Note: the PDK is modified. The flow below ran on ASAP7 with modified .lib files, in which the cells' delays, pin capacitances and power were randomly rescaled. The results are therefore not those of the original ASAP7. The other PDK files (.lef, .gds, wire RC) are unchanged.

==> config.mk <==
export PLATFORM = asap7
export DESIGN_NAME = voice_scheduler_flat
export DESIGN_NICKNAME = d
export VERILOG_FILES = /design/src/rtl/music_pkg.sv /design/src/rtl/voice_scheduler_if.sv /design/src/rtl/voice_slot.sv /design/src/rtl/voice_scheduler.sv /design/src/flat_wrapper.sv
export SDC_FILE = /design/constraint.sdc
export NUM_CORES = 1
export LEC_CHECK = 0
export BC_NLDM_LIB_FILES = /design/modified/asap7sc7p5t_AO_RVT_FF_nldm_211120.lib /design/modified/asap7sc7p5t_INVBUF_RVT_FF_nldm_220122.lib /design/modified/asap7sc7p5t_OA_RVT_FF_nldm_211120.lib /design/modified/asap7sc7p5t_SIMPLE_RVT_FF_nldm_211120.lib /design/modified/asap7sc7p5t_SEQ_RVT_FF_nldm_220123.lib
export BUFFER_PORTS_ARGS = -buffer_cell BUFx2_ASAP7_75t_R
export CORE_MARGIN = 2.5
export CORE_UTILIZATION = 50
export CORNER = BC
export CTS_BUF_LIST = BUFx16f_ASAP7_75t_R
export DETAILED_ROUTE_END_ITERATION = 12
export GPL_ROUTABILITY_DRIVEN = 0
export PLACE_DENSITY = 0.72
export SETUP_SLACK_MARGIN = 20.0
export SLEW_MARGIN = 20
export SYNTH_ARGS = -nofsm -noshare
export SYNTH_HDL_FRONTEND = slang
export SYNTH_HIERARCHICAL = 1
export SYNTH_MINIMUM_KEEP_SIZE = 0
export SYNTH_SLANG_ARGS = --single-unit
==> constraint.sdc <==
# times in ps, capacitances in fF
create_clock -name clk -period 1521 [get_ports clk]
set_clock_uncertainty 20 [all_clocks]
set_input_delay 76.05 -clock clk [delete_from_list [all_inputs] [get_ports clk]]
set_output_delay 76.05 -clock clk [all_outputs]
set_load 1 [all_outputs]
==> src/rtl/music_pkg.sv <==
`default_nettype none
// ============================================================================
// Module   : music_pkg
// Brief    : Shared widths and constants for the music playback datapath.
// Revision : 1.0 - initial release
// ============================================================================
package music_pkg;
    localparam int NOTE_W          = 6;
    localparam int DUR_W           = 7;
    localparam int DEF_NUM_VOICES  = 3;
    localparam logic [NOTE_W-1:0] REST_NOTE = '0;
endpackage
`default_nettype wire

==> src/rtl/voice_scheduler_if.sv <==
`default_nettype none
// ============================================================================
// Module   : voice_scheduler_if
// Brief    : Note-event / beat inputs and note-player bank outputs.
// Revision : 1.0 - initial release
// ============================================================================
interface voice_scheduler_if #(
    parameter int NUM_VOICES = music_pkg::DEF_NUM_VOICES,
    parameter int NOTE_W     = music_pkg::NOTE_W,
    parameter int DUR_W      = music_pkg::DUR_W
);
    localparam int CNT_W = $clog2(NUM_VOICES + 1);

    logic                         play;
    logic                         flush;
    logic                         new_note;
    logic [NOTE_W-1:0]            note;
    logic [DUR_W-1:0]             duration;
    logic                         new_beat;
    logic [NUM_VOICES*NOTE_W-1:0] voice_note;
    logic [NUM_VOICES-1:0]        voice_active;
    logic [NUM_VOICES-1:0]        voice_load;
    logic                         steal;
    logic [CNT_W-1:0]             active_count;

    modport master (
        output play, flush, new_note, note, duration, new_beat,
        input  voice_note, voice_active, voice_load, steal, active_count
    );

    modport slave (
        input  play, flush, new_note, note, duration, new_beat,
        output voice_note, voice_active, voice_load, steal, active_count
    );
endinterface
`default_nettype wire

==> src/rtl/voice_slot.sv <==
`default_nettype none
// ============================================================================
// Module   : voice_slot
// Brief    : One note-player slot: note register plus beat countdown.
// Revision : 1.0 - initial release
// ============================================================================
module voice_slot
    import music_pkg::*;
#(
    parameter int SLOT_NOTE_W = music_pkg::NOTE_W,
    parameter int SLOT_DUR_W  = music_pkg::DUR_W
) (
    input  wire logic                   clk,
    input  wire logic                   rst_n,
    input  wire logic                   clear,
    input  wire logic                   load,
    input  wire logic                   beat,
    input  wire logic [SLOT_NOTE_W-1:0] load_note,
    input  wire logic [SLOT_DUR_W-1:0]  load_dur,
    output logic [SLOT_NOTE_W-1:0]      note,
    output logic                        active,
    output logic [SLOT_DUR_W-1:0]       post_rem
);
    logic [SLOT_NOTE_W-1:0] r_note;
    logic [SLOT_DUR_W-1:0]  r_remaining;
    logic                   r_active;

    // Remaining count after this edge's beat; the scheduler scans this value.
    always_comb begin
        post_rem = r_remaining;
        if (beat && (r_remaining != '0)) begin
            post_rem = r_remaining - SLOT_DUR_W'(1);
        end
    end

    always_ff @(posedge clk or negedge rst_n) begin
        if (!rst_n) begin
            r_note      <= SLOT_NOTE_W'(REST_NOTE);
            r_remaining <= '0;
            r_active    <= 1'b0;
        end else if (clear) begin
            r_note      <= SLOT_NOTE_W'(REST_NOTE);
            r_remaining <= '0;
            r_active    <= 1'b0;
        end else if (load) begin
            r_note      <= load_note;
            r_remaining <= load_dur;
            r_active    <= 1'b1;
        end else begin
            r_remaining <= post_rem;
            if (post_rem == '0) begin
                r_note   <= SLOT_NOTE_W'(REST_NOTE);
                r_active <= 1'b0;
            end
        end
    end

    assign note   = r_note;
    assign active = r_active;
endmodule
`default_nettype wire

==> src/rtl/voice_scheduler.sv <==
`default_nettype none
// ============================================================================
// Module   : voice_scheduler
// Brief    : Polyphonic voice allocator with beat countdown and voice stealing.
// Revision : 1.0 - initial release
// ============================================================================
module voice_scheduler
    import music_pkg::*;
#(
    parameter int NUM_VOICES = music_pkg::DEF_NUM_VOICES,
    parameter int NOTE_W     = music_pkg::NOTE_W,
    parameter int DUR_W      = music_pkg::DUR_W
) (
    input  wire logic         clk,
    input  wire logic         rst_n,
    voice_scheduler_if.slave  bus
);
    localparam int IDX_W = (NUM_VOICES > 1) ? $clog2(NUM_VOICES) : 1;
    localparam int CNT_W = $clog2(NUM_VOICES + 1);

    logic                         w_beat;
    logic                         w_alloc;
    logic [DUR_W-1:0]             w_post_rem [NUM_VOICES];
    logic [NOTE_W-1:0]            w_note     [NUM_VOICES];
    logic [NUM_VOICES-1:0]        w_active;
    logic [NUM_VOICES-1:0]        w_load;
    logic [NUM_VOICES-1:0]        w_active_next;
    logic                         w_free_found;
    logic [IDX_W-1:0]             w_free_idx;
    logic [IDX_W-1:0]             w_min_idx;
    logic [DUR_W-1:0]             w_min_val;
    logic [IDX_W-1:0]             w_target;
    logic [CNT_W-1:0]             w_count_next;
    logic [NUM_VOICES*NOTE_W-1:0] w_note_flat;

    logic [NUM_VOICES-1:0]        r_voice_load;
    logic                         r_steal;
    logic [CNT_W-1:0]             r_active_count;

    // Flush wins the edge, so events and beats arriving with it are dropped.
    assign w_beat  = bus.play && bus.new_beat && !bus.flush;
    assign w_alloc = bus.play && bus.new_note && !bus.flush &&
                     (bus.note != NOTE_W'(REST_NOTE)) && (bus.duration != '0);

    always_comb begin
        w_free_found = 1'b0;
        w_free_idx   = '0;
        w_min_idx    = '0;
        w_min_val    = w_post_rem[0];
        for (int i = 0; i < NUM_VOICES; i++) begin
            if (!w_free_found && (w_post_rem[i] == '0)) begin
                w_free_found = 1'b1;
                w_free_idx   = IDX_W'(i);
            end
            // Strict less-than keeps the lowest index on ties.
            if (w_post_rem[i] < w_min_val) begin
                w_min_val = w_post_rem[i];
                w_min_idx = IDX_W'(i);
            end
        end
        w_target = w_free_found ? w_free_idx : w_min_idx;
        w_load   = '0;
        w_load[w_target] = w_alloc;
    end

    always_comb begin
        w_active_next = '0;
        w_count_next  = '0;
        w_note_flat   = '0;
        for (int i = 0; i < NUM_VOICES; i++) begin
            w_active_next[i] = !bus.flush && (w_load[i] || (w_post_rem[i] != '0));
            w_count_next     = w_count_next + CNT_W'(w_active_next[i]);
            w_note_flat[i*NOTE_W +: NOTE_W] = w_note[i];
        end
    end

    generate
        for (genvar g = 0; g < NUM_VOICES; g++) begin : g_slot
            voice_slot #(
                .SLOT_NOTE_W (NOTE_W),
                .SLOT_DUR_W  (DUR_W)
            ) u_slot (
                .clk       (clk),
                .rst_n     (rst_n),
                .clear     (bus.flush),
                .load      (w_load[g]),
                .beat      (w_beat),
                .load_note (bus.note),
                .load_dur  (bus.duration),
                .note      (w_note[g]),
                .active    (w_active[g]),
                .post_rem  (w_post_rem[g])
            );
        end
    endgenerate

    always_ff @(posedge clk or negedge rst_n) begin
        if (!rst_n) begin
            r_voice_load   <= '0;
            r_steal        <= 1'b0;
            r_active_count <= '0;
        end else begin
            r_voice_load   <= w_load;
            r_steal        <= w_alloc && !w_free_found;
            r_active_count <= w_count_next;
        end
    end

    assign bus.voice_note   = w_note_flat;
    assign bus.voice_active = w_active;
    assign bus.voice_load   = r_voice_load;
    assign bus.steal        = r_steal;
    assign bus.active_count = r_active_count;
endmodule
`default_nettype wire

==> src/flat_wrapper.sv <==
// flat-port wrapper written by rule: the top's interface ports become plain ports
module voice_scheduler_flat import music_pkg::*;
#(
    parameter int NUM_VOICES = music_pkg::DEF_NUM_VOICES,
    parameter int NOTE_W     = music_pkg::NOTE_W,
    parameter int DUR_W      = music_pkg::DUR_W
)
  (clk, rst_n, bus_play, bus_flush, bus_new_note, bus_note, bus_duration, bus_new_beat, bus_voice_note, bus_voice_active, bus_voice_load, bus_steal, bus_active_count);
  voice_scheduler_if #(.NUM_VOICES(NUM_VOICES), .NOTE_W(NOTE_W), .DUR_W(DUR_W)) bus_i ();
  input  wire logic clk;
  input  wire logic rst_n;
  input wire logic [$bits(bus_i.play)-1:0] bus_play;
  input wire logic [$bits(bus_i.flush)-1:0] bus_flush;
  input wire logic [$bits(bus_i.new_note)-1:0] bus_new_note;
  input wire logic [$bits(bus_i.note)-1:0] bus_note;
  input wire logic [$bits(bus_i.duration)-1:0] bus_duration;
  input wire logic [$bits(bus_i.new_beat)-1:0] bus_new_beat;
  output wire logic [$bits(bus_i.voice_note)-1:0] bus_voice_note;
  output wire logic [$bits(bus_i.voice_active)-1:0] bus_voice_active;
  output wire logic [$bits(bus_i.voice_load)-1:0] bus_voice_load;
  output wire logic [$bits(bus_i.steal)-1:0] bus_steal;
  output wire logic [$bits(bus_i.active_count)-1:0] bus_active_count;
  assign bus_i.play = bus_play;
  assign bus_i.flush = bus_flush;
  assign bus_i.new_note = bus_new_note;
  assign bus_i.note = bus_note;
  assign bus_i.duration = bus_duration;
  assign bus_i.new_beat = bus_new_beat;
  assign bus_voice_note = bus_i.voice_note;
  assign bus_voice_active = bus_i.voice_active;
  assign bus_voice_load = bus_i.voice_load;
  assign bus_steal = bus_i.steal;
  assign bus_active_count = bus_i.active_count;
  voice_scheduler #(.NUM_VOICES(NUM_VOICES), .NOTE_W(NOTE_W), .DUR_W(DUR_W)) u_core (.clk(clk), .rst_n(rst_n), .bus(bus_i));
endmodule
==> asap7_excerpts/config.mk <==
# Excerpt of asap7/config.mk
# The design's config.mk overrides what is set with ?=.
export DONT_USE_CELLS          = *x1p*_ASAP7* *xp*_ASAP7*
export DONT_USE_CELLS          += SDF* ICG*
export PLACE_DENSITY ?= 0.60
export MIN_ROUTING_LAYER       ?= M2
export MIN_CLK_ROUTING_LAYER   ?= M4
export MAX_ROUTING_LAYER       ?= M7
==> asap7_excerpts/tech.lef <==
# Excerpt of asap7/lef/asap7_tech_1x_201209.lef
LAYER M2
  TYPE ROUTING ;
  DIRECTION HORIZONTAL ;
  WIDTH 0.018 ;
  PITCH 0.045 0.036 ;
END M2
LAYER M3
  TYPE ROUTING ;
  DIRECTION VERTICAL ;
  PITCH 0.036 ;
  WIDTH 0.018 ;
END M3
LAYER M4
  TYPE ROUTING ;
  DIRECTION HORIZONTAL ;
  PITCH 0.048 ;
  WIDTH 0.024 ;
END M4
LAYER M5
  TYPE ROUTING ;
  DIRECTION VERTICAL ;
  PITCH 0.048 ;
  WIDTH 0.024 ;
END M5
LAYER M6
  TYPE ROUTING ;
  DIRECTION HORIZONTAL ;
  PITCH 0.064 ;
  WIDTH 0.032 ;
END M6
LAYER M7
  TYPE ROUTING ;
  DIRECTION VERTICAL ;
  PITCH 0.064 ;
  WIDTH 0.032 ;
  TYPE ROUTING ;
  DIRECTION VERTICAL ;
END M7
# Excerpt of asap7/lef/asap7sc7p5t_28_R_1x_220121a.lef
SITE asap7sc7p5t
  CLASS CORE ;
  SIZE 0.054 BY 0.270 ;
END asap7sc7p5t
==> asap7_excerpts/setRC.tcl <==
# Excerpt of asap7/setRC.tcl
# Resistance in kohm and capacitance in fF, per um of wire. Final timing uses extracted values instead.
set_layer_rc -layer M2 -resistance 4.62311E-02 -capacitance 1.84542E-01
set_layer_rc -layer M3 -resistance 3.63251E-02 -capacitance 1.53955E-01
set_layer_rc -layer M4 -resistance 2.03083E-02 -capacitance 1.89434E-01
set_layer_rc -layer M5 -resistance 1.93005E-02 -capacitance 1.71593E-01
set_layer_rc -layer M6 -resistance 1.18619E-02 -capacitance 1.76146E-01
set_layer_rc -layer M7 -resistance 1.25311E-02 -capacitance 1.47030E-01
set_wire_rc -signal -resistance 3.23151E-02 -capacitance 1.73323E-01
set_wire_rc -clock -resistance 5.13971E-02 -capacitance 1.44549E-01
==> asap7_excerpts/modified/cells.lib <==
/* modified .lib (not the original values) */
/* Excerpt of the modified library that the flow read. Cells: for some kinds of gate, the type with
   the most total area after synthesis of the first run. Some cells of the worst setup path after
   synthesis of the first run are included. Delay tables are given for some arcs of that path, cut
   to the rows and columns near its slews and loads. Where several tables fit an arc's edges, the
   slowest sets its delay; tables that set no delay on this path are left out. Further tables are
   examples, with their first few index points only. All files have the units and conditions of the
   first. Other cells, attributes and tables are omitted. */
/* /design/modified/asap7sc7p5t_AO_RVT_FF_nldm_211120.lib (modified) */
library (asap7sc7p5t_AO_RVT_FF_nldm_211120) {
  delay_model : table_lookup;
  capacitive_load_unit (1,ff);
  leakage_power_unit : "1pW";
  time_unit : "1ps";
  voltage_unit : "1V";
  nom_voltage : 0.77;
  lu_table_template (delay_template_7x7_x1) {
    variable_1 : input_net_transition;
    variable_2 : total_output_net_capacitance;
  }
  cell (AO21x1_ASAP7_75t_R) {
    area : 0.08748;
    leakage_power () {
      value : 79.5546;
    }
    pin (Y) {
      direction : output;
      function : "(A1 * A2) + (B)";
      max_capacitance : 46.08;
    }
    pin (A1) {
      direction : input;
      capacitance : 0.595208;
      rise_capacitance : 0.595208;
      fall_capacitance : 0.587133;
    }
    pin (A2) {
      direction : input;
      capacitance : 0.608806;
      rise_capacitance : 0.608806;
      fall_capacitance : 0.608641;
    }
    pin (B) {
      direction : input;
      capacitance : 0.609084;
      rise_capacitance : 0.601745;
      fall_capacitance : 0.609084;
    }
  }
  cell (AO221x1_ASAP7_75t_R) {
    area : 0.1458;
    pin (Y) {
      direction : output;
      function : "(A1 * A2) + (B1 * B2) + (C)";
      max_capacitance : 46.08;
      timing () {
        related_pin : "C";
        timing_sense : positive_unate;
        timing_type : combinational;
        when : "(A1 * !A2 * B1 * !B2)";
        cell_fall (delay_template_7x7_x1) {
          index_1 ("5, 10");
          index_2 ("1.44, 2.88");
          values ( \
            "26.8404, 31.7028", \
            "28.133, 32.9926" \
          );
        }
      }
    }
    pin (A1) {
      direction : input;
      capacitance : 0.503422;
      rise_capacitance : 0.496205;
      fall_capacitance : 0.503422;
    }
    pin (A2) {
      direction : input;
      capacitance : 0.470604;
      rise_capacitance : 0.467873;
      fall_capacitance : 0.470604;
    }
    pin (B1) {
      direction : input;
      capacitance : 0.547618;
      rise_capacitance : 0.547604;
      fall_capacitance : 0.547618;
    }
    pin (B2) {
      direction : input;
      capacitance : 0.516083;
      rise_capacitance : 0.516083;
      fall_capacitance : 0.511211;
    }
    pin (C) {
      direction : input;
      capacitance : 0.513036;
      rise_capacitance : 0.50562;
      fall_capacitance : 0.513036;
    }
  }
}
/* /design/modified/asap7sc7p5t_INVBUF_RVT_FF_nldm_220122.lib (modified) */
library (asap7sc7p5t_INVBUF_RVT_FF_nldm_211120) {
  lu_table_template (delay_template_7x7_x1) {
    variable_1 : input_net_transition;
    variable_2 : total_output_net_capacitance;
  }
  power_lut_template (power_template_7x7_x1) {
    variable_1 : input_transition_time;
    variable_2 : total_output_net_capacitance;
  }
  cell (BUFx6f_ASAP7_75t_R) {
    area : 0.1458;
    leakage_power () {
      value : 169.605;
    }
    pin (Y) {
      direction : output;
      function : "A";
      max_capacitance : 184.32;
      timing () {
        related_pin : "A";
        timing_sense : positive_unate;
        timing_type : combinational;
        cell_fall (delay_template_7x7_x1) {
          index_1 ("10, 20, 40");
          index_2 ("5.76, 11.52");
          values ( \
            "12.287, 14.5509", \
            "14.8295, 17.0519", \
            "18.5238, 20.8493" \
          );
        }
      }
    }
    pin (A) {
      direction : input;
      capacitance : 1.53313;
      rise_capacitance : 1.53313;
      fall_capacitance : 1.52906;
    }
  }
  cell (INVx1_ASAP7_75t_R) {
    area : 0.04374;
    leakage_power () {
      value : 22.179;
    }
    pin (Y) {
      direction : output;
      function : "!A";
      max_capacitance : 46.08;
      timing () {
        related_pin : "A";
        timing_sense : negative_unate;
        timing_type : combinational;
        cell_fall (delay_template_7x7_x1) {
          index_1 ("80, 160");
          index_2 ("1.44, 2.88");
          values ( \
            "19.0037, 27.6242", \
            "23.6956, 35.2623" \
          );
        }
      }
      internal_power () {
        related_pin : "A";
        rise_power (power_template_7x7_x1) {
          index_1 ("5, 10");
          index_2 ("0.72, 1.44");
          values ( \
            "0.088985, 0.0916463", \
            "0.0856773, 0.087279" \
          );
        }
      }
    }
    pin (A) {
      direction : input;
      capacitance : 0.738413;
      rise_capacitance : 0.738372;
      fall_capacitance : 0.738413;
    }
  }
}
/* /design/modified/asap7sc7p5t_OA_RVT_FF_nldm_211120.lib (modified) */
library (asap7sc7p5t_OA_RVT_FF_nldm_211120) {
  lu_table_template (delay_template_7x7_x1) {
    variable_1 : input_net_transition;
    variable_2 : total_output_net_capacitance;
  }
  cell (OA211x2_ASAP7_75t_R) {
    area : 0.11664;
    leakage_power () {
      value : 63.7246;
    }
    pin (Y) {
      direction : output;
      function : "(A1 * B * C) + (A2 * B * C)";
      max_capacitance : 92.16;
      timing () {
        related_pin : "A1";
        timing_sense : positive_unate;
        timing_type : combinational;
        cell_rise (delay_template_7x7_x1) {
          index_1 ("5, 10, 20");
          index_2 ("1.44, 2.88");
          values ( \
            "12.9705, 14.9031", \
            "13.9217, 15.7902", \
            "15.7531, 17.667" \
          );
        }
      }
    }
    pin (A1) {
      direction : input;
      capacitance : 0.557401;
      rise_capacitance : 0.552738;
      fall_capacitance : 0.557401;
    }
    pin (A2) {
      direction : input;
      capacitance : 0.587532;
      rise_capacitance : 0.587169;
      fall_capacitance : 0.587532;
    }
    pin (B) {
      direction : input;
      capacitance : 0.450128;
      rise_capacitance : 0.450128;
      fall_capacitance : 0.4432;
    }
    pin (C) {
      direction : input;
      capacitance : 0.460679;
      rise_capacitance : 0.460679;
      fall_capacitance : 0.452316;
    }
  }
}
/* /design/modified/asap7sc7p5t_SIMPLE_RVT_FF_nldm_211120.lib (modified) */
library (asap7sc7p5t_SIMPLE_RVT_FF_nldm_250407) {
  lu_table_template (delay_template_7x7) {
    variable_1 : input_net_transition;
    variable_2 : total_output_net_capacitance;
  }
  power_lut_template (power_template_7x7) {
    variable_1 : input_transition_time;
    variable_2 : total_output_net_capacitance;
  }
  cell (AND2x2_ASAP7_75t_R) {
    area : 0.08748;
    cell_leakage_power : 107.84;
    leakage_power () {
      value : 107.84;
    }
    pin (Y) {
      direction : output;
      function : "(A * B)";
      max_capacitance : 92.16;
      timing () {
        related_pin : "B";
        timing_sense : positive_unate;
        timing_type : combinational;
        cell_rise (delay_template_7x7) {
          index_1 ("10, 20, 40");
          index_2 ("1.44, 2.88, 5.76, 11.52");
          values ( \
            "14.8869, 17.2123, 21.2406, 28.6108", \
            "17.3668, 19.6911, 23.7384, 31.0983", \
            "20.646, 23.0172, 27.1116, 34.5862" \
          );
        }
      }
      internal_power () {
        related_pin : "B";
        rise_power (power_template_7x7) {
          index_1 ("5, 10, 20");
          index_2 ("1.44, 2.88, 5.76");
          values ( \
            "0.513952, 0.531115, 0.547634", \
            "0.50618, 0.521182, 0.539373", \
            "0.4964, 0.505679, 0.525164" \
          );
        }
      }
    }
    pin (A) {
      direction : input;
      capacitance : 0.508974;
      rise_capacitance : 0.508974;
      fall_capacitance : 0.498812;
    }
    pin (B) {
      direction : input;
      capacitance : 0.51931;
      rise_capacitance : 0.518525;
      fall_capacitance : 0.51931;
    }
  }
  cell (MAJx2_ASAP7_75t_R) {
    area : 0.13122;
    cell_leakage_power : 148.269;
    leakage_power () {
      value : 148.269;
    }
    pin (Y) {
      direction : output;
      function : "(A * B) + (A * C) + (B * C)";
      max_capacitance : 92.16;
      timing () {
        related_pin : "A";
        timing_sense : positive_unate;
        timing_type : combinational;
        cell_rise (delay_template_7x7) {
          index_1 ("5, 10");
          index_2 ("1.44, 2.88");
          values ( \
            "17.7505, 20.4968", \
            "19.2933, 22.0353" \
          );
        }
      }
    }
    pin (A) {
      direction : input;
      capacitance : 0.653488;
      rise_capacitance : 0.653488;
      fall_capacitance : 0.653185;
    }
    pin (B) {
      direction : input;
      capacitance : 1.23819;
      rise_capacitance : 1.22725;
      fall_capacitance : 1.23819;
    }
    pin (C) {
      direction : input;
      capacitance : 1.06629;
      rise_capacitance : 1.06376;
      fall_capacitance : 1.06629;
    }
  }
  cell (NAND2x1_ASAP7_75t_R) {
    area : 0.08748;
    cell_leakage_power : 83.9762;
    leakage_power () {
      value : 83.9762;
    }
    pin (Y) {
      direction : output;
      function : "(!A) + (!B)";
      max_capacitance : 46.08;
      timing () {
        related_pin : "A";
        timing_sense : negative_unate;
        timing_type : combinational;
        cell_rise (delay_template_7x7) {
          index_1 ("10, 20, 40, 80");
          index_2 ("0.72, 1.44, 2.88");
          values ( \
            "6.57579, 7.98574, 10.7288", \
            "8.60601, 10.2836, 13.1348", \
            "11.5447, 13.7008, 17.4158", \
            "15.839, 18.667, 23.56" \
          );
        }
      }
    }
    pin (A) {
      direction : input;
      capacitance : 1.17609;
      rise_capacitance : 1.17609;
      fall_capacitance : 1.13939;
    }
    pin (B) {
      direction : input;
      capacitance : 1.1778;
      rise_capacitance : 1.17604;
      fall_capacitance : 1.1778;
    }
  }
  cell (NOR2x1_ASAP7_75t_R) {
    area : 0.08748;
    cell_leakage_power : 34.8634;
    leakage_power () {
      value : 34.8634;
    }
    pin (Y) {
      direction : output;
      function : "(!A * !B)";
      max_capacitance : 46.08;
      timing () {
        related_pin : "A";
        timing_sense : negative_unate;
        timing_type : combinational;
        cell_rise (delay_template_7x7) {
          index_1 ("5, 10, 20");
          index_2 ("0.72, 1.44");
          values ( \
            "7.82545, 10.0042", \
            "9.23107, 11.4793", \
            "11.042, 13.7225" \
          );
        }
      }
    }
    pin (A) {
      direction : input;
      capacitance : 1.01318;
      rise_capacitance : 0.979058;
      fall_capacitance : 1.01318;
    }
    pin (B) {
      direction : input;
      capacitance : 1.0269;
      rise_capacitance : 1.0269;
      fall_capacitance : 1.02507;
    }
  }
  cell (OR4x1_ASAP7_75t_R) {
    area : 0.10206;
    cell_leakage_power : 50.5347;
    leakage_power () {
      value : 50.5347;
    }
    pin (Y) {
      direction : output;
      function : "(A) + (B) + (C) + (D)";
      max_capacitance : 46.08;
    }
    pin (A) {
      direction : input;
      capacitance : 0.7489;
      rise_capacitance : 0.7489;
      fall_capacitance : 0.747133;
    }
    pin (B) {
      direction : input;
      capacitance : 0.699555;
      rise_capacitance : 0.686444;
      fall_capacitance : 0.699555;
    }
    pin (C) {
      direction : input;
      capacitance : 0.698061;
      rise_capacitance : 0.683619;
      fall_capacitance : 0.698061;
    }
    pin (D) {
      direction : input;
      capacitance : 0.718705;
      rise_capacitance : 0.703004;
      fall_capacitance : 0.718705;
    }
  }
  cell (OR5x1_ASAP7_75t_R) {
    area : 0.11664;
    pin (Y) {
      direction : output;
      function : "(A) + (B) + (C) + (D) + (E)";
      max_capacitance : 46.08;
      timing () {
        related_pin : "A";
        timing_sense : positive_unate;
        timing_type : combinational;
        cell_fall (delay_template_7x7) {
          index_1 ("10, 20, 40");
          index_2 ("1.44, 2.88, 5.76");
          values ( \
            "31.9022, 37.568, 46.9235", \
            "34.6621, 40.3158, 49.6669", \
            "40.2196, 45.8953, 55.2411" \
          );
        }
      }
    }
    pin (A) {
      direction : input;
      capacitance : 0.646768;
      rise_capacitance : 0.646768;
      fall_capacitance : 0.644597;
    }
    pin (B) {
      direction : input;
      capacitance : 0.595625;
      rise_capacitance : 0.582636;
      fall_capacitance : 0.595625;
    }
    pin (C) {
      direction : input;
      capacitance : 0.59334;
      rise_capacitance : 0.579721;
      fall_capacitance : 0.59334;
    }
    pin (D) {
      direction : input;
      capacitance : 0.593803;
      rise_capacitance : 0.579126;
      fall_capacitance : 0.593803;
    }
    pin (E) {
      direction : input;
      capacitance : 0.64028;
      rise_capacitance : 0.624668;
      fall_capacitance : 0.64028;
    }
  }
  cell (TIEHIx1_ASAP7_75t_R) {
    area : 0.04374;
    cell_leakage_power : 0.951331;
    leakage_power () {
      value : 0.951331;
    }
    pin (H) {
      direction : output;
      function : "1";
    }
  }
  cell (XNOR2x2_ASAP7_75t_R) {
    area : 0.16038;
    pin (Y) {
      direction : output;
      function : "(A * B) + (!A * !B)";
      max_capacitance : 92.16;
      timing () {
        related_pin : "B";
        timing_sense : negative_unate;
        timing_type : combinational;
        when : "!A";
        cell_fall (delay_template_7x7) {
          index_1 ("5, 10, 20");
          index_2 ("2.88, 5.76");
          values ( \
            "25.797, 29.8354", \
            "26.9322, 30.9701", \
            "28.7482, 32.7952" \
          );
        }
      }
    }
    pin (A) {
      direction : input;
      capacitance : 1.34198;
      rise_capacitance : 1.33403;
      fall_capacitance : 1.34198;
    }
    pin (B) {
      direction : input;
      capacitance : 1.25778;
      rise_capacitance : 1.25778;
      fall_capacitance : 1.13859;
    }
  }
  cell (XOR2x2_ASAP7_75t_R) {
    area : 0.16038;
    cell_leakage_power : 118.29;
    leakage_power () {
      value : 118.29;
    }
    pin (Y) {
      direction : output;
      function : "(A * !B) + (!A * B)";
      max_capacitance : 92.16;
    }
    pin (A) {
      direction : input;
      capacitance : 1.23482;
      rise_capacitance : 1.13921;
      fall_capacitance : 1.23482;
    }
    pin (B) {
      direction : input;
      capacitance : 1.34136;
      rise_capacitance : 1.34136;
      fall_capacitance : 1.33325;
    }
  }
}
/* /design/modified/asap7sc7p5t_SEQ_RVT_FF_nldm_220123.lib (modified) */
library (asap7sc7p5t_SEQ_RVT_FF_nldm_220123) {
  lu_table_template (delay_template_7x7) {
    variable_1 : input_net_transition;
    variable_2 : total_output_net_capacitance;
  }
  power_lut_template (passive_power_template_7x1) {
    variable_1 : input_transition_time;
  }
  cell (DFFASRHQNx1_ASAP7_75t_R) {
    area : 0.37908;
    leakage_power () {
      value : 183.044;
    }
    pin (QN) {
      direction : output;
      function : "IQN";
      max_capacitance : 46.08;
      timing () {
        related_pin : "CLK";
        timing_sense : non_unate;
        timing_type : rising_edge;
        cell_rise (delay_template_7x7) {
          index_1 ("5, 10, 20");
          index_2 ("0.72, 1.44");
          values ( \
            "35.4661, 38.8568", \
            "36.9206, 40.321", \
            "39.5201, 42.9208" \
          );
        }
      }
    }
    pin (CLK) {
      direction : input;
      capacitance : 0.49812;
      rise_capacitance : 0.49812;
      fall_capacitance : 0.497928;
      internal_power () {
        when : "(!D * !RESETN * !SETN * !QN)";
        rise_power (passive_power_template_7x1) {
          index_1 ("5, 10");
          values ( \
            "0.244185, 0.240652" \
          );
        }
      }
    }
    pin (D) {
      direction : input;
      capacitance : 0.617195;
      rise_capacitance : 0.617195;
      fall_capacitance : 0.614306;
    }
    pin (RESETN) {
      direction : input;
      capacitance : 0.79488;
      rise_capacitance : 0.79488;
      fall_capacitance : 0.7923;
    }
    pin (SETN) {
      direction : input;
      capacitance : 1.15282;
      rise_capacitance : 1.15049;
      fall_capacitance : 1.15282;
    }
    ff (IQN,IQNN) {
      clear : "!SETN";
      clocked_on : "CLK";
      next_state : "!D";
      preset : "!RESETN";
    }
  }
}
Results with the modified .lib:
Yosys cells after proc, flatten, opt, wreduce, memory -nomap -nowiden
Cells that the tools add are included.
{ "classes": {"order_cmp": 4, "reduce_logical": 37, "bitwise_logic": 1, "mux": 38, "addsub": 5} }
{ "op_table": {"columns": ["cell", "count"], "rows": [
  ["7-bit two-way mux", 10],
  ["6-bit two-way mux", 9],
  ["7-bit nonzero test", 7],
  ["7-bit logical NOT", 3],
  ["7-bit by 1-bit subtractor with 7-bit output, second input constant", 3],
  ["1-bit logical AND", 16],
  ["1-bit two-way mux", 15],
  ["7-bit < comparator", 2],
  ["3-bit nonzero test", 3],
  ["2-bit two-way mux", 3],
  ["6-bit nonzero test", 1],
  ["1-bit logical NOT", 4],
  ["3-bit bitwise AND", 1],
  ["1-bit logical OR", 3],
  ["2-bit by 3-bit < comparator with 1-bit output, second input constant", 1],
  ["1-bit by 1-bit adder with 2-bit output", 1],
  ["2-bit by 1-bit adder with 2-bit output", 1],
  ["1-bit demux with 2-bit select", 1],
  ["2-bit by 1-bit >= comparator with 1-bit output, second input constant", 1]
]} }
{ "totals": {"output_inout_bits": 27, "register_bits": 48, "wordCells": 97, "inputBits": 19} }

Logic depth before layout (Yosys ltp)
Gate-level depths: netlist of the first run.
{ "logic_depth": {"ltp_word": 22, "depth_mapped": 20} }

Hierarchy
The synthesis of the first run kept the hierarchy.
{ "by_module_without_submodules": {"columns": ["module", "instances", "cells_each", "area_each_um2"], "rows": [
  ["voice_slot", 3, 80, 11.664],
  ["voice_scheduler", 1, 131, 14.930]
]} }

Worst setup path after synthesis of the first run
No wires, ideal clock.
{ "synth_timing": {"path_kind": "input port to flip-flop", "start": "input bus_flush", "end": "register u_core.g_slot[1].u_slot.r_note[0]", "path_buffers": 2, "arrival_time_ps": 515.2, "stages": 19, "required_ps": 1486.6, "path_slack_ps": 971.4, "path_cell_list": "INVx1 -> AND3x1 -> INVx1 -> AOI211x1 -> AND2x2 -> XNOR2x2 -> XOR2x1 -> AO221x1 -> AO211x2 -> AO21x1 -> BUFx6f -> AO211x2 -> AO221x1 -> OR5x1 -> NAND2x1 -> AND3x1 -> BUFx2 -> AND2x2 -> AO32x1"} }
{ "synth_lines": {"columns": ["item", "line", "source"], "rows": [
  ["start, declared", "flat_wrapper.sv:13", "input wire logic [$bits(bus_i.flush)-1:0] bus_flush;"],
  ["end signal, assigned", "voice_slot.sv:38", "r_note <= SLOT_NOTE_W'(REST_NOTE);"],
  ["end signal, assigned", "voice_slot.sv:42", "r_note <= SLOT_NOTE_W'(REST_NOTE);"],
  ["end signal, assigned", "voice_slot.sv:46", "r_note <= load_note;"],
  ["end, declared", "voice_slot.sv:24", "logic [SLOT_NOTE_W-1:0] r_note;"]
]} }

The excerpt's cells in the synthesized netlist of the first run
{ "synth_cells_by_type": {"columns": ["cell", "count", "area_um2"], "rows": [
  ["DFFASRHQNx1", 48, 18.196],
  ["AND2x2", 41, 3.587],
  ["INVx1", 57, 2.493],
  ["AO21x1", 28, 2.449],
  ["OA211x2", 19, 2.216],
  ["NAND2x1", 17, 1.487],
  ["XOR2x2", 9, 1.443],
  ["NOR2x1", 15, 1.312],
  ["XNOR2x2", 7, 1.123],
  ["OR4x1", 9, 0.919],
  ["BUFx6f", 4, 0.583],
  ["OR5x1", 5, 0.583],
  ["AO221x1", 3, 0.437],
  ["TIEHIx1", 4, 0.175],
  ["MAJx2", 1, 0.131],
  ["other types (24)", 104, 12.787],
  ["all cells", 371, 49.922]
]} }

Slew, load and delay along the worst setup path after synthesis of the first run
No wires, ideal clock.
{ "synth_launch": {"path_kind": "input port to flip-flop", "input_arrival_ps": 76.0} }
{ "synth_arcs": {"columns": ["cell", "pins", "edge_in_out", "input_transition_ps", "fanout", "load_cap_fF", "cell_delay_ps", "out_arrival_ps"], "rows": [
  ["INVx1", "A -> Y", "fall -> rise", 0.0, 4, 2.54, 9.7, 85.7],
  ["AND3x1", "B -> Y", "rise -> rise", 18.5, 18, 15.85, 56.7, 142.4],
  ["INVx1", "A -> Y", "rise -> fall", 89.5, 2, 1.55, 20.2, 162.6],
  ["AOI211x1", "B -> Y", "fall -> rise", 27.6, 2, 1.78, 20.7, 183.3],
  ["AND2x2", "B -> Y", "rise -> rise", 29.0, 1, 1.26, 18.5, 201.9],
  ["XNOR2x2", "B -> Y", "rise -> fall", 7.9, 6, 5.65, 30.3, 232.2],
  ["XOR2x1", "A -> Y", "fall -> fall", 18.1, 1, 0.51, 17.7, 250.0],
  ["AO221x1", "C -> Y", "fall -> fall", 9.5, 2, 1.92, 29.6, 279.6],
  ["AO211x2", "C -> Y", "fall -> fall", 16.7, 7, 3.73, 26.2, 305.7],
  ["AO21x1", "A2 -> Y", "fall -> fall", 15.3, 1, 1.53, 21.3, 327.0],
  ["BUFx6f", "A -> Y", "fall -> fall", 12.6, 9, 6.43, 13.2, 340.3],
  ["AO211x2", "A2 -> Y", "fall -> fall", 7.4, 1, 0.47, 18.2, 358.5],
  ["AO221x1", "A2 -> Y", "fall -> fall", 6.7, 3, 1.84, 28.7, 387.2],
  ["OR5x1", "A -> Y", "fall -> fall", 16.2, 3, 2.23, 36.7, 423.9],
  ["NAND2x1", "A -> Y", "fall -> rise", 21.2, 3, 1.66, 10.9, 434.9],
  ["AND3x1", "B -> Y", "rise -> rise", 12.5, 2, 1.28, 18.8, 453.7],
  ["BUFx2", "A -> Y", "rise -> rise", 11.7, 10, 7.06, 18.8, 472.5],
  ["AND2x2", "B -> Y", "rise -> rise", 19.5, 8, 3.82, 20.9, 493.4],
  ["AO32x1", "B1 -> Y", "rise -> rise", 14.4, 1, 0.62, 21.8, 515.2]
]} }
{ "synth_path_end": {"arrival_time_ps": 515.2, "required_ps": 1486.6, "path_slack_ps": 971.4} }

Results with the modified .lib:
==> results of run 1 <==
## cells by family (layout without fill, tap and decap cells)
family / Yosys count / count (layout) / share of synthesized area, %
AND/OR/NAND/NOR: 134 / 134 / 26.26
AO/OA/AOI/OAI: 100 / 100 / 23.74
buffers and inverters: 65 / 109 / 6.746
flip-flops: 48 / 48 / 36.45
XOR/XNOR: 19 / 19 / 6.192
other: 4 / 48 / 0.3505
adder cells (fa/ha/maj): 1 / 1 / 0.2629
## synthesized netlist by cell type, types with 7 or more instances
cell         instances  area (sq um)
OR4x1                9        0.9185
OR3x1                9        0.7873
NAND2x1             17         1.487
INVx1               57         2.493
NOR2x1              15         1.312
AO21x1              28         2.449
AND3x1              13         1.137
DFFASRHQNx1         48         18.20
AO32x1              21         2.449
AOI21x1              7        0.8165
XNOR2x2              7         1.123
AND2x2              41         3.587
XOR2x2               9         1.443
OR2x2                8        0.6998
OA211x2             19         2.216
## layout make-up
type / instances / share of cell area (%)
tie cells: 48 / 3.614
flip-flops and latches: 48 / 31.32
multi-input cells: 254 / 48.51
clock buffers: 5 / 2.760
inverters: 57 / 4.291
repair buffers: 45 / 5.646
clock inverters: 2 / 0.2509
well taps: 72 / 3.614
## final timing paths
kind,start,endpoint,cells past startpoint
setup reg to reg,u_core/g_slot[0].u_slot/r_remaining[0]$_DFF_PN0_,u_core/g_slot[1].u_slot/note[4]$_DFFE_PN0P_,15
max in group asynchronous,rst_n,u_core/bus.active_count[1]$_DFF_PN0_,1
hold / removal,u_core/g_slot[2].u_slot/note[1]$_DFFE_PN0P_,u_core/g_slot[2].u_slot/note[1]$_DFFE_PN0P_,2
hold reg to reg,u_core/g_slot[2].u_slot/note[1]$_DFFE_PN0P_,u_core/g_slot[2].u_slot/note[1]$_DFFE_PN0P_,2
setup / recovery,bus_flush,u_core/g_slot[1].u_slot/note[4]$_DFFE_PN0P_,18
min in group asynchronous,rst_n,u_core/g_slot[0].u_slot/r_remaining[3]$_DFF_PN0_,1
## layout by cell type, fill, tap and decap left out, types with 9 or more instances in the layout
cell and n:
AND3x1 13, OR3x1 9, BUFx2 45, DFFASRHQNx1 48, XOR2x2 9, NOR2x1 15, AO32x1 21, AND2x2 41
AO21x1 28, TIEHIx1 48, OR4x1 9, NAND2x1 17, INVx1 57, OA211x2 19
## layer usage
layer / part of all wire (%) / global-route usage [%] / vias to the layer above
M1: - / - / 1440
M2: 34 / 13.53 / 2101
M3: 48 / 11.66 / 278
M4: 16 / 3.762 / 19
M5: 1.6 / 1.059 / 0
M6: 0 / 0 / 0
M7: 0 / 0 / -
## worst max-delay path, cell delays in order
cell	delay [ps]
BUFx2	22
INVx1	25
AND3x1	62
INVx1	22
AOI211x1	22
AND2x2	19
XNOR2x2	31
XOR2x1	19
AO221x1	30
AO211x2	28
AO21x1	39
AO211x2	25
AO221x1	29
OR5x1	39
NAND2x1	12
AND3x1	38
NOR2x1	32
AO32x1	32
## state kept, by name, summed over array words and instances, names as in the netlist
| signal | cells |
|---|---|
| u_core/g_slot.u_slot/active | 3 |
| u_core/bus.active_count | 2 |
| u_core/g_slot.u_slot/note | 18 |
| u_core/g_slot.u_slot/r_remaining | 21 |
| u_core/bus.steal | 1 |
| u_core/bus.voice_load | 3 |
## per-stage QoR
| stage | util [%] | setup slack, ps |
|---|---|---|
| after global routing | 60.16 | 886.8 |
| after global placement | 58.35 | 896.7 |
| final | 60.16 | 904.0 |
| after detailed placement | 58.35 | 887.9 |
| after CTS | 60.16 | 915.3 |
| after floorplan | - | 971.4 |
## power groups by stage
stage | clock network (mW) | registers [mW] | logic (mW)
2_1_floorplan | 0 | 0.0412 | 0.158
3_3_place_gp | 0 | 0.0426 | 0.176
3_5_place_dp | 0 | 0.0427 | 0.177
4_1_cts | 0.0468 | 0.0423 | 0.178
5_1_grt | 0.0481 | 0.0430 | 0.188
6_report | 0.0466 | 0.0423 | 0.179
==> out/results.txt, run 1 <==
Comb pwr share: 66.8%
input/output buffers: 45
PD cells: 4610 nW/um^2
Routed M3 length: 547 um
vias per cell: 7.228
final hold violation count: 0
clock net sink count: 48
Placed Cells: 524
fill count: 533
final instance area: 58.10 sq um
io pins: 46
Post-CTS Setup Repair Bufs: 0
1st-pass router iterations: 4
Leak: 29.45 nW
post-route antenna net violation count: 0
Clk pwr share: 17.4%
Hold Crit Class: reg2reg
synth unique cells: 39
WP data arrival: 618 ps
H-tree depth: 2
row count: 36
Root Driver: BUFx16f
CTS tree: built
total grt overflow: 0
footprint of the multi-input gates: 28.18 sq um
Avg Inst Size Synth: 0.1346 sq um
chip height: 14.99 um
nets@finish: 478
DRT iter0 DRCs: 183
Worst Hold Slack: 32.92 ps
CP startpoint kind: input pin
PostCTS Resize Cnt: 0
Synth Instances: 371
Tmin final: 617.0 ps
sequential cell area: 18.20 sq um
Post-CTS Hold Buffers: 0
Slew Viols, Final: 0
number of global-route vias before repair: 3510
Post-Layout Cell Count: 531
YS warnings: 36
Core ar.: 96.58 sq um
Syn-to-layout area delta: 16.38%
Max FO, Critical Path: 18
switching share of power: 49.84%
mapped cell area: 49.92 sq um
switching pwr: 133.5 uW
final setup fails: 0
CTS Buf Count: 5
Reg power frac: 15.8%
share of cells above drive strength 1: 33.55%
M4 Routed Length: 187 um
first-pass GRT wire length: 1834 um
antenna cells: 0
die area: 224.8 sq um
RSZ-0062 raised after global routing: false
VDD IR max: 1.580 mV
type of element capturing the critical path: register
DP HPWL: 920.4 um
reg2reg setup slack: 1003 ps
vias: 3838
clk slew on worst S/H paths: 8 ps
critical path class: in2reg
fmax: 1621 MHz
final total power: 267.8 uW
largest net degree at the start of global routing: 49
Synth Register Bits: 48
mean routed wirelength per cell: 2.147 um
final WL: 1140 um
P_int: 134.3 uW
fin crit share: 40.56%
wl on M2: 386 um
asr flop ratio synth: 100.0%
Crit path required time: 1522 ps
worst-skew pair later-pin latency: 28 ps
DRC violation count after routing: 0
setup tns final: 0 ps
starting density of the core: 51.69%
Seq/Total Area, Yosys: 36.45%
Max Cap Viol: 0
DIE WIDTH: 14.99 um
clk buf depth: 2
GRT Util Overall: 6.147%
placed inst area: 56.35 sq um
Synth Flop Type: DFFASRHQNx1
worst rel slew slack: 53.81%
Tightest Pin Transition: 147.8 ps
outcome: complete, no violations
Note: power is estimated with default switching activity, not from simulation.
==> run 2: changes to the inputs <==
--- a/config.mk
+++ b/config.mk
@@ -13,7 +13,7 @@
 export CTS_BUF_LIST = BUFx16f_ASAP7_75t_R
 export DETAILED_ROUTE_END_ITERATION = 12
 export GPL_ROUTABILITY_DRIVEN = 0
-export PLACE_DENSITY = 0.72
+export PLACE_DENSITY = 0.74
 export SETUP_SLACK_MARGIN = 20.0
 export SLEW_MARGIN = 20
 export SYNTH_ARGS = -nofsm -noshare
==> constraint.sdc (replaced) <==
# times in ps, capacitances in fF
create_clock -name clk -period 500 [get_ports clk]
set_clock_uncertainty 20 [all_clocks]
set_input_delay 25 -clock clk [delete_from_list [all_inputs] [get_ports clk]]
set_output_delay 25 -clock clk [all_outputs]
set_load 1 [all_outputs]
Results with the modified .lib:
==> run 2 against run 1 <==
Combinational power rose to 3.3 times the previous value; critical path depth down 2; utilization rose by 2.9 points.
==> out/results.txt, run 2 (same netlist as run 1, synthesis figures left out) <==
chip height: 14.99 um (unchanged)
PD cells: 14150 nW/um^2 (was 4610 nW/um^2)
Reg power frac: 14.6% (was 15.8%)
Largest Register: u_core/g_slot.u_slot/r_remaining (unchanged)
share of cells above drive strength 1: 38.60% (was 33.55%)
most frequent cells in the layout: BUFx2 (57), INVx1 (55), DFFASRHQNx1 (48), TIEHIx1 (48), AND2x2 (38) (was INVx1 (57), DFFASRHQNx1 (48), TIEHIx1 (48), BUFx2 (45), AND2x2 (41))
DRC violation count after routing: 0 (unchanged)
r2r startpoint: u_core/g_slot[0].u_slot/r_remaining[4]$_DFF_PN0_ (was u_core/g_slot[0].u_slot/r_remaining[0]$_DFF_PN0_)
mean routed wirelength per cell: 2.154 um (was 2.147 um)
DP HPWL: 939.4 um (was 920.4 um)
Core ar.: 96.58 sq um (unchanged)
antenna cells: 0 (unchanged)
fmax: 2102 MHz
Tmin final: 475.6 ps
die area: 224.8 sq um (unchanged)
vias: 4022 (was 3838)
DIE WIDTH: 14.99 um (unchanged)
Tightest Pin Transition: 135.2 ps (was 147.8 ps)
post-route antenna net violation count: 0 (unchanged)
row count: 36 (unchanged)
Hold Crit Class: in2reg (was reg2reg)
Worst Hold Slack: 2.871 ps (was 32.92 ps)
final setup fails: 0 (unchanged)
first-pass GRT wire length: 1847 um (was 1834 um)
Slew Viols, Final: 0 (unchanged)
clk slew on worst S/H paths: 10 ps (was 8 ps)
nets@finish: 505 (was 478)
Leak: 31.54 nW (was 29.45 nW)
CP startpoint kind: register (was input pin)
io pins: 46 (unchanged)
starting density of the core: 51.69% (unchanged)
worst r2r path cells: 16 (was 15)
DRT iter0 DRCs: 142 (was 183)
Clk pwr share: 17.3% (was 17.4%)
input/output buffers: 45 (unchanged)
setup tns final: 0 ps (unchanged)
switching share of power: 49.57% (was 49.84%)
total grt overflow: 0 (unchanged)
clock net sink count: 48 (unchanged)
commonest non-fill, non-tap cell in the layout: BUFx2 (was INVx1)
Crit path required time: 493 ps (was 1522 ps)
type of element capturing the critical path: register (unchanged)
worst-skew pair later-pin latency: 28 ps (about the same)
VDD IR max: 6.561 mV (was 1.580 mV)
1st-pass router iterations: 4 (unchanged)
Max FO, Critical Path: 11 (was 18)
Comb pwr share: 68.1% (was 66.8%)
fin crit share: 95.13%
RSZ-0062 raised after global routing: false (unchanged)
vias per cell: 7.195 (was 7.228)
Critical Path Sink: u_core/g_slot[1].u_slot/r_remaining[1]$_DFF_PN0_ (was u_core/g_slot[1].u_slot/note[4]$_DFFE_PN0P_)
reg2reg setup slack: 24 ps (was 1003 ps)
final WL: 1204 um (was 1140 um)
clk buf depth: 2 (unchanged)
largest net degree at the start of global routing: 49 (unchanged)
outcome: complete, no violations (unchanged)
hold depth: 3 (was 2)
critical path class: reg2reg (was in2reg)
Max Cap Viol: 0 (unchanged)
Root Driver: BUFx16f (unchanged)
RR Endpoint: u_core/g_slot[1].u_slot/r_remaining[1]$_DFF_PN0_ (was u_core/g_slot[1].u_slot/note[4]$_DFFE_PN0P_)
GRT Util Overall: 6.236% (was 6.147%)
CTS tree: built (unchanged)
final hold violation count: 0 (unchanged)
worst rel slew slack: 57.76% (was 53.81%)
CTS Buf Count: 5 (unchanged)
switching pwr: 427.0 uW (was 133.5 uW)
H-tree depth: 2 (unchanged)
P_int: 434.3 uW (was 134.3 uW)
Syn-to-layout area delta: 21.90% (was 16.38%)
start point of the critical path: u_core/g_slot[0].u_slot/r_remaining[4]$_DFF_PN0_ (was bus_flush)
max reg flops: 21 (unchanged)
number of global-route vias before repair: 3646 (was 3510)
WP data arrival: 468 ps (was 618 ps)
[run 2: cell types whose count changed in the layout (fill, tap and decap cells not counted), sizes merged]
cell  before  now
BUF       50   77
INV       59   60
[run 2: worst max-delay path: stages, from the launching register on]
cell,delay (ps)
DFFASRHQNx1,45
AND5x2,36
AOI211x1,24
AND2x2,20
XNOR2x2,25
XOR2x1,18
AO221x1,32
AO211x2,28
AO32x1,31
OR3x4,37
AND4x1,13
OR5x1,41
NAND2x1,14
AND3x4,27
AND2x2,16
AO21x1,13
AND2x2,14
[run 2: layer usage]
layer,track usage [%],wire length (um),up-vias
M4,3.727,208,34
M2,12.44,367,2151
M1,-,-,1495
M7,0,0,-
M3,13.00,601,342
M5,1.059,26,0
M6,0,0,0
[run 2: final cells by class]
| cell class | count | area, sq um |
|---|---|---|
| sequential | 48 | 18.20 |
| tie | 48 | 2.100 |
| tap | 72 | 2.100 |
| multi-input combinational | 254 | 28.61 |
| inverter | 57 | 2.522 |
| timing repair buffer | 72 | 5.468 |
| clock buffer | 5 | 1.604 |
| clock inverter | 3 | 0.2624 |
| fill | 503 | 35.72 |
[run 2: how the worst min path moves through the flow]
| stage | start | to | slack [ps] |
|---|---|---|---|
| floorplan | rst_n | u_core/bus.active_count[0]$_DFF_PN0_ | -11 |
| global placement | bus_duration[5] | u_core/g_slot[0].u_slot/r_remaining[5]$_DFF_PN0_ | 22 |
| detailed placement | bus_duration[5] | u_core/g_slot[0].u_slot/r_remaining[5]$_DFF_PN0_ | 22 |
| CTS | rst_n | u_core/bus.voice_load[0]$_DFF_PN0_ | 0.9 |
| global route | bus_duration[4] | u_core/g_slot[0].u_slot/r_remaining[4]$_DFF_PN0_ | 3 |
| finish | bus_note[0] | u_core/g_slot[2].u_slot/note[0]$_DFFE_PN0P_ | 3 |
[run 2: what timing repair did]
action,in CTS,in global routing
resized for setup,1,8
hold buffers,10,2
endpoints found under the hold margin,30,7
pin swaps,0,2
setup buffers,1,4
endpoints found under the setup margin,11,21
[run 2: metrics by stage]
| step | area [sq um] | setup slack [ps] | total power [mW] | instances | util, % |
|---|---|---|---|---|---|
| after floorplan | 51.86 | 21.60 | 0.6059 | 415 | - |
| after global placement | 57.24 | 5.719 | 0.6761 | 534 | 59.27 |
| after detailed placement | 57.24 | -2.944 | 0.6828 | 534 | 59.27 |
| after CTS | 59.94 | 20.25 | 0.8353 | 553 | 62.06 |
| after global routing | 60.86 | 16.57 | 0.8927 | 559 | 63.01 |
| final | 60.86 | 24.36 | 0.8613 | 559 | 63.01 |
[run 2: power groups by stage]
stage	clock network [mW]	registers [mW]	logic (mW)
after CTS	0.149	0.127	0.559
after floorplan	0	0.125	0.480
after detailed placement	0	0.128	0.555
after global placement	0	0.127	0.549
after global routing	0.153	0.128	0.612
final	0.149	0.126	0.586
